## config.mk

```make
export PLATFORM = asap7
export DESIGN_NAME = pipe_hazard_ctrl
export DESIGN_NICKNAME = d
export VERILOG_FILES = /design/src/rtl/pipe_ctrl_pkg.sv /design/src/rtl/load_use_det.sv /design/src/rtl/pipe_hazard_ctrl.sv
export SDC_FILE = /design/constraint.sdc
export NUM_CORES = 1
export LEC_CHECK = 0
export ABC_CLOCK_PERIOD_IN_PS = 201
export BUFFER_PORTS_ARGS = -buffer_cell BUFx2_ASAP7_75t_R
export CAP_MARGIN = 20
export CORE_UTILIZATION = 44
export CORNER = BC
export CTS_BUF_LIST = BUFx4_ASAP7_75t_R BUFx8_ASAP7_75t_R BUFx16f_ASAP7_75t_R
export CTS_CLUSTER_SIZE = 12
export DETAILED_ROUTE_END_ITERATION = 8
export PLACE_DENSITY = 0.82
export SYNTH_ARGS = -nofsm -noshare
export SYNTH_HDL_FRONTEND = slang
export SYNTH_SLANG_ARGS = --single-unit
```

## constraint.sdc

```tcl
# times in ps, capacitances in fF
create_clock -name clk -period 201 [get_ports clk]
set_input_delay 0 -clock clk [delete_from_list [all_inputs] [get_ports clk]]
set_output_delay 0 -clock clk [all_outputs]
set_load 5 [all_outputs]
```

## src/rtl/pipe_ctrl_pkg.sv

```systemverilog
`default_nettype none
// ============================================================================
// Module      : pipe_ctrl_pkg
// Description : Shared definitions for the pipeline hazard controller.
//               Provides the controller state encoding, the default memory
//               timeout and the register-index width.
// Revision    : 1.0 - initial release
// ============================================================================
package pipe_ctrl_pkg;

   localparam int REG_IDX_W       = 5;    // architectural register index width
   localparam int MEM_TIMEOUT_DEF = 255;  // default max consecutive MEM_WAIT cycles
   localparam int WAIT_CNT_W      = 8;    // width of the memory wait counter

   // Encoding 2'd3 is never entered; the controller decodes it as ST_ERR.
   typedef enum logic [1:0] {
      ST_RUN      = 2'd0,
      ST_MEM_WAIT = 2'd1,
      ST_ERR      = 2'd2
   } state_t;

endpackage
`default_nettype wire

```

## src/rtl/load_use_det.sv

```systemverilog
`default_nettype none
// ============================================================================
// Module      : load_use_det
// Description : Combinational load-use hazard detector. Flags when the
//               instruction in ID reads a register that the load currently
//               in EX is going to write (x0 excluded).
// Ports       : id_rs1/id_rs2       - ID-stage source register indices
//               id_use_rs1/rs2      - ID instruction actually reads rs1/rs2
//               ex_rd               - EX-stage destination register index
//               ex_is_load          - EX instruction is a load
//               hazard              - load-use hazard present this cycle
// Revision    : 1.0 - initial release
// ============================================================================
module load_use_det
   import pipe_ctrl_pkg::*;
(
   input  logic [REG_IDX_W-1:0] id_rs1,
   input  logic [REG_IDX_W-1:0] id_rs2,
   input  logic                 id_use_rs1,
   input  logic                 id_use_rs2,
   input  logic [REG_IDX_W-1:0] ex_rd,
   input  logic                 ex_is_load,
   output logic                 hazard
);

   logic rd_nonzero;
   logic rs1_match;
   logic rs2_match;

   assign rd_nonzero = (ex_rd != '0);
   assign rs1_match  = id_use_rs1 && (id_rs1 == ex_rd);
   assign rs2_match  = id_use_rs2 && (id_rs2 == ex_rd);
   assign hazard     = ex_is_load && rd_nonzero && (rs1_match || rs2_match);

endmodule
`default_nettype wire

```

## src/rtl/pipe_hazard_ctrl.sv

```systemverilog
`default_nettype none
// ============================================================================
// Module      : pipe_hazard_ctrl
// Description : Hazard / stall controller for a 5-stage in-order pipeline.
//               Handles load-use stalls, taken-branch flushes, memory wait
//               stalls with timeout, and a sticky bus error state.
// Ports       : clk, rst_n (async, active low)
//               id_*, ex_*          - hazard sources from ID and EX
//               mem_req, mem_ack    - MEM stage handshake
//               *_en                - stage register enables
//               pc_sel_branch, if_id_flush, id_ex_bubble - redirect controls
//               bus_err, state_o    - error flag and current state
//               stall_cycles, flush_count - performance counters
// Config      : PIPE_HAZARD_CTRL_PERF_EN - when defined, builds saturating
//               performance counters; otherwise both counters read 0.
// Revision    : 1.0 - initial release
// ============================================================================
module pipe_hazard_ctrl
   import pipe_ctrl_pkg::*;
#(
   parameter int MEM_TIMEOUT = MEM_TIMEOUT_DEF
)(
   input  logic                 clk,
   input  logic                 rst_n,
   input  logic [REG_IDX_W-1:0] id_rs1,
   input  logic [REG_IDX_W-1:0] id_rs2,
   input  logic                 id_use_rs1,
   input  logic                 id_use_rs2,
   input  logic [REG_IDX_W-1:0] ex_rd,
   input  logic                 ex_is_load,
   input  logic                 ex_branch_taken,
   input  logic                 mem_req,
   input  logic                 mem_ack,
   output logic                 pc_en,
   output logic                 if_id_en,
   output logic                 id_ex_en,
   output logic                 ex_mem_en,
   output logic                 mem_wb_en,
   output logic                 pc_sel_branch,
   output logic                 if_id_flush,
   output logic                 id_ex_bubble,
   output logic                 bus_err,
   output logic [1:0]           state_o,
   output logic [15:0]          stall_cycles,
   output logic [15:0]          flush_count
);

   localparam logic [WAIT_CNT_W:0] TIMEOUT_LIM = (WAIT_CNT_W+1)'(MEM_TIMEOUT);

   state_t                state;
   state_t                state_nxt;
   logic                  flush_pend;
   logic                  flush_pend_nxt;
   logic [WAIT_CNT_W-1:0] wait_cnt;
   logic [WAIT_CNT_W-1:0] wait_cnt_nxt;
   logic [WAIT_CNT_W:0]   wait_inc;
   logic                  timeout_hit;
   logic                  load_use;
   logic                  mem_stall;

   load_use_det u_load_use_det (
      .id_rs1     (id_rs1),
      .id_rs2     (id_rs2),
      .id_use_rs1 (id_use_rs1),
      .id_use_rs2 (id_use_rs2),
      .ex_rd      (ex_rd),
      .ex_is_load (ex_is_load),
      .hazard     (load_use)
   );

   assign mem_stall   = mem_req && !mem_ack;
   // Compare one bit wider so the count after this cycle can be checked
   // against the limit without the counter itself ever wrapping.
   assign wait_inc    = {1'b0, wait_cnt} + {{WAIT_CNT_W{1'b0}}, 1'b1};
   assign timeout_hit = (wait_inc >= TIMEOUT_LIM);

   // ------------------------------------------------------------------
   // State register
   // ------------------------------------------------------------------
   always_ff @(posedge clk or negedge rst_n) begin
      if (!rst_n) begin
         state      <= ST_RUN;
         flush_pend <= 1'b0;
         wait_cnt   <= '0;
      end else begin
         state      <= state_nxt;
         flush_pend <= flush_pend_nxt;
         wait_cnt   <= wait_cnt_nxt;
      end
   end

   // ------------------------------------------------------------------
   // Next-state logic
   // ------------------------------------------------------------------
   always_comb begin
      state_nxt      = state;
      flush_pend_nxt = flush_pend;
      wait_cnt_nxt   = wait_cnt;
      case (state)
         ST_RUN: begin
            wait_cnt_nxt = '0;
            if (mem_stall) state_nxt = ST_MEM_WAIT;
         end
         ST_MEM_WAIT: begin
            if (mem_ack) begin
               state_nxt      = ST_RUN;
               flush_pend_nxt = 1'b0;
               wait_cnt_nxt   = '0;
            end else begin
               // EX is frozen, so a branch seen now must be remembered
               // and applied once memory completes.
               flush_pend_nxt = flush_pend || ex_branch_taken;
               if (wait_cnt != '1) wait_cnt_nxt = wait_inc[WAIT_CNT_W-1:0];
               if (timeout_hit) state_nxt = ST_ERR;
            end
         end
         default: state_nxt = ST_ERR;  // ST_ERR and the unused encoding
      endcase
   end

   // ------------------------------------------------------------------
   // Output decode
   // ------------------------------------------------------------------
   always_comb begin
      pc_en         = 1'b0;
      if_id_en      = 1'b0;
      id_ex_en      = 1'b0;
      ex_mem_en     = 1'b0;
      mem_wb_en     = 1'b0;
      pc_sel_branch = 1'b0;
      if_id_flush   = 1'b0;
      id_ex_bubble  = 1'b0;
      if (rst_n) begin
         case (state)
            ST_RUN: begin
               if (!mem_stall) begin
                  pc_en     = 1'b1;
                  if_id_en  = 1'b1;
                  id_ex_en  = 1'b1;
                  ex_mem_en = 1'b1;
                  mem_wb_en = 1'b1;
                  if (ex_branch_taken) begin
                     pc_sel_branch = 1'b1;
                     if_id_flush   = 1'b1;
                     id_ex_bubble  = 1'b1;
                  end else if (load_use) begin
                     // The bubble moves the load on to MEM, so the hazard
                     // clears by itself after this single stall cycle.
                     pc_en        = 1'b0;
                     if_id_en     = 1'b0;
                     id_ex_bubble = 1'b1;
                  end
               end
            end
            ST_MEM_WAIT: begin
               if (mem_ack) begin
                  pc_en     = 1'b1;
                  if_id_en  = 1'b1;
                  id_ex_en  = 1'b1;
                  ex_mem_en = 1'b1;
                  mem_wb_en = 1'b1;
                  if (flush_pend || ex_branch_taken) begin
                     pc_sel_branch = 1'b1;
                     if_id_flush   = 1'b1;
                     id_ex_bubble  = 1'b1;
                  end
               end
            end
            default: ;  // error: pipeline frozen
         endcase
      end
   end

   assign bus_err = (state != ST_RUN) && (state != ST_MEM_WAIT);
   assign state_o = state;

`ifdef PIPE_HAZARD_CTRL_PERF_EN
   always_ff @(posedge clk or negedge rst_n) begin
      if (!rst_n) begin
         stall_cycles <= '0;
         flush_count  <= '0;
      end else begin
         if (!pc_en && (stall_cycles != 16'hFFFF)) stall_cycles <= stall_cycles + 16'd1;
         if (if_id_flush && (flush_count != 16'hFFFF)) flush_count <= flush_count + 16'd1;
      end
   end
`else
   assign stall_cycles = '0;
   assign flush_count  = '0;
`endif

endmodule
`default_nettype wire

```

==> summary.txt <==
Outcome
  • Status: completed

Worst setup path
  • Required time of the worst setup path: about 200 ps
  • Cell mode on critical path: AND2x2
  • Worst r2r src: wait_cnt[2]
  • WP data arrival: roughly 190 ps
  • CP max stage delay: ~50 ps
  • Crit path buffers/inverters: 2
  • Critical path, cell by cell: BUFx3 -> AND2x2 -> AND2x2 -> OA31x2 -> BUFx2
  • Crit path kind: reg2out
  • Reg-to-reg critical path endpoint: wait_cnt[5]
  • CP Capture Type: output pin
  • Largest delay contributor family on the critical path: flip-flops
  • CP Launch Type: flop
  • Reg-to-reg slack, setup: between 20 and 25 ps
  • Register-to-Register Path Depth: 4
  • Crit-path max FO: 7
  • Worst path slowest cell: DFFASRHQNx1

Drt
  • Wirelength, routed: between 300 and 400 um
  • Final ANT Viol Nets: 0
  • First-pass iteration count of the detailed router: 4
  • Vias per cell: 5.29
  • Initial drt markers: 31
  • Vias: roughly 1,200
  • WL/cell: between 1 and 1.5 um
  • DRC viols: 0

Timing
  • Slew Viols, Final: 0
  • RSZ-0062 raised after global routing: false
  • Slew Limit Headroom: approximately 86%
  • Peak Freq: 5.35 GHz
  • Clock Skews: 1.19 ps
  • Setup TNS: 0 ps
  • Hold WS: roughly 2.3 ps
  • Final Hold Fails: 0
  • Setup Viol. Count Final: 0
  • Final period utilization: between 90 and 100%
  • Minimum clock period: 187 ps
  • Slew @ Worst Pin: between 40 and 50 ps

GRT
  • GRT Util Overall: under 10%
  • Number of global-route vias before repair: between 1,000 and 1,500
  • Largest net degree at the start of global routing: 12
  • First-pass GRT wire length: between 500 and 600 um
  • GRT overflow: 0

Power and ir drop
  • Internal power: 0.130 mW
  • Sw Ratio: 34.4%
  • Clk network pwr share: 38.4%
  • Seq pwr share: a little under a third
  • Peak VDD IR: 4.46 mV
  • Net Sw Power: just under 0.07 mW
  • Cell leakage power: around 11 nW
  • Logic gate share of total power: around 31%
  • Cell Pwr Density: roughly 10,000 nW/um^2

Yosys
  • Sequential area share after synthesis: a little over a quarter
  • Area leader, netlist: DFFASRHQNx1
  • Xor/xnor cell area share of the yosys netlist: 10.4%
  • Top_reg_cell synth: DFFASRHQNx1
  • Cell count after synthesis: between 100 and 150
  • Main combinational cell family by area after synthesis: buffers and inverters
  • Count of cell types in the netlist: 29
  • Synth area leaders: DFFASRHQNx1 27%, BUFx2 18%, XOR2x2 10%
  • Syn Std Cell Area: between 15 and 20 um^2
  • Post-synthesis adder-cell area fraction: 0%
  • Share of the synthesized area in the top cell type: between 20% and 30%
  • Compound-Gate Fraction of Synth Area: 16.7%
  • Commonest cells in the netlist: 37 x BUFx2, 15 x INVx1, 11 x DFFASRHQNx1, 10 x XOR2x2, 5 x NAND2x1
  • Average size of a mapped cell: 0.119 um^2
  • Top-count cell post-synth: BUFx2
  • FF+latch count, synth: 11
  • Post-synthesis simple-gate area fraction: 21.9%
  • FFs w/ async S/R, synth: 100%
  • Synth Warn #: 1

Layout
  • Final core occ: between 50% and 60%
  • Number of diodes: 0
  • Share of cells above drive strength 1: between 40% and 50%
  • Synthesis-to-layout area growth: 25.3%
  • Nets: just over 200

Clocking
  • Hold buffer count at CTS: 7
  • TritonCTS clock tree: done
  • Post-CTS setup buffer count: 0
  • Max clock buf depth: 2
  • Number of H-tree levels: 1
  • Post-CTS Resized: 0
  • Clk root buf: BUFx4
  • Clock transition at path regs: 12 ps
  • CTS Buf Count: 3
  • CTS sink count: 11
  • Clk Latency, worst-skew pair: ~36 ps

Die
  • Die Ht: 7.91 um
  • Die area: around 63 um^2
  • Site Rows: 21
  • I/O pin cnt: between 60 and 70
  • DIE WIDTH: slightly below 8 um
  • Core Region: ~33 um^2
  • Initial core utilization: 46.4%

Hold path
  • Type of the tightest min-delay check: in2async

Job
  • Max Cap Viol: 0

Placement
  • Gpl congestion: between 0.5 and 0.6
  • IO buf count: 33
  • Dpl hpwl: 267 um
[worst max-delay path by stage]
stage / startpoint / to / cells past startpoint
floorplan: wait_cnt[1] / wait_cnt[5] / 4
global placement: wait_cnt[2] / wait_cnt[5] / 4
detailed placement: wait_cnt[2] / wait_cnt[5] / 4
CTS: state_o[1] / pc_en / 5
global route: state_o[1] / pc_en / 5
finish: state_o[1] / pc_en / 5
[final cells by class]
class,count,area (um^2)
fillers,187,13.8
repair buffers,44,3.27
multi-input cells,62,7.54
inverters,16,0.744
clock buffers,4,0.408
tie cells,43,1.88
well taps,42,1.22
flip-flops and latches,11,4.17
[per-layer routing]
| layer | GRT usage [%] | up-vias | wire length [um] |
|---|---|---|---|
| M1 | - | 454 | - |
| M2 | 12.2 | 580 | 98 |
| M3 | 13.1 | 109 | 139 |
| M4 | 3.31 | 31 | 57 |
| M5 | 4.21 | 0 | 26 |
| M6 | 0 | 0 | 0 |
| M7 | 0 | - | 0 |
[logic make-up (layout without fill, tap and decap cells)]
logic type | after synthesis | in the layout
xor gates and xnor gates | 10 | 10
other | 2 | 43
buffers and inverters | 54 | 64
DFF | 11 | 11
and+or+nand+nor | 32 | 32
AOI/OAI and AO/OA | 20 | 20
[worst reg2reg max path, stage delays in order, from the launching register on]
cell	delay, ps
DFFASRHQNx1	53
OR4x2	43
OA21x2	27
OR3x2	30
NAND3x2	13
[metrics by stage]
stage / instances / setup WS, ps / instance area [um^2] / power [mW]
floorplan: 170 / 26.7 / 17.1 / 0.119
global placement: 211 / 28.3 / 18.3 / 0.119
CTS: 222 / 13.2 / 19.2 / 0.199
global route: 222 / 7.65 / 19.2 / 0.206
finish: 222 / 14.1 / 19.2 / 0.198
detailed placement: 211 / 24.5 / 18.3 / 0.120
[sequential cells by signal (all words and copies together) (netlist names)]
name and count:
wait_cnt 8, state_o 2, flush_pend 1
[power groups by stage]
| stage | Sequential, mW | Clock [mW] | Combinational [mW] |
|---|---|---|---|
| after floorplan | 0.0625 | 0 | 0.0563 |
| after global placement | 0.0625 | 0 | 0.0569 |
| after detailed placement | 0.0625 | 0 | 0.0575 |
| after CTS | 0.0611 | 0.0777 | 0.0602 |
| after global routing | 0.0610 | 0.0815 | 0.0632 |
| final | 0.0611 | 0.0760 | 0.0609 |
[placed cells by master, fill, tap and decap left out, types with 2 or more instances in the layout]
cell | synthesis | layout
OA21x2 | 3 | 3
AOI21x1 | 4 | 4
XOR2x2 | 10 | 10
OR4x1 | 3 | 3
NOR2x1 | 3 | 3
OA22x2 | 2 | 2
OR4x2 | 4 | 4
OAI21x1 | 3 | 3
NAND2x1 | 5 | 5
TIEHIx1 | 1 | 11
OR3x1 | 4 | 4
TIELOx1 | 1 | 32
AND3x1 | 3 | 3
AO21x1 | 2 | 2
BUFx2 | 37 | 40
BUFx4 | 0 | 4
OA211x2 | 2 | 2
AND2x2 | 3 | 3
BUFx3 | 0 | 4
INVx1 | 15 | 15
DFFASRHQNx1 | 11 | 11
OR5x1 | 4 | 4
Power figures use the tool's default switching activity.
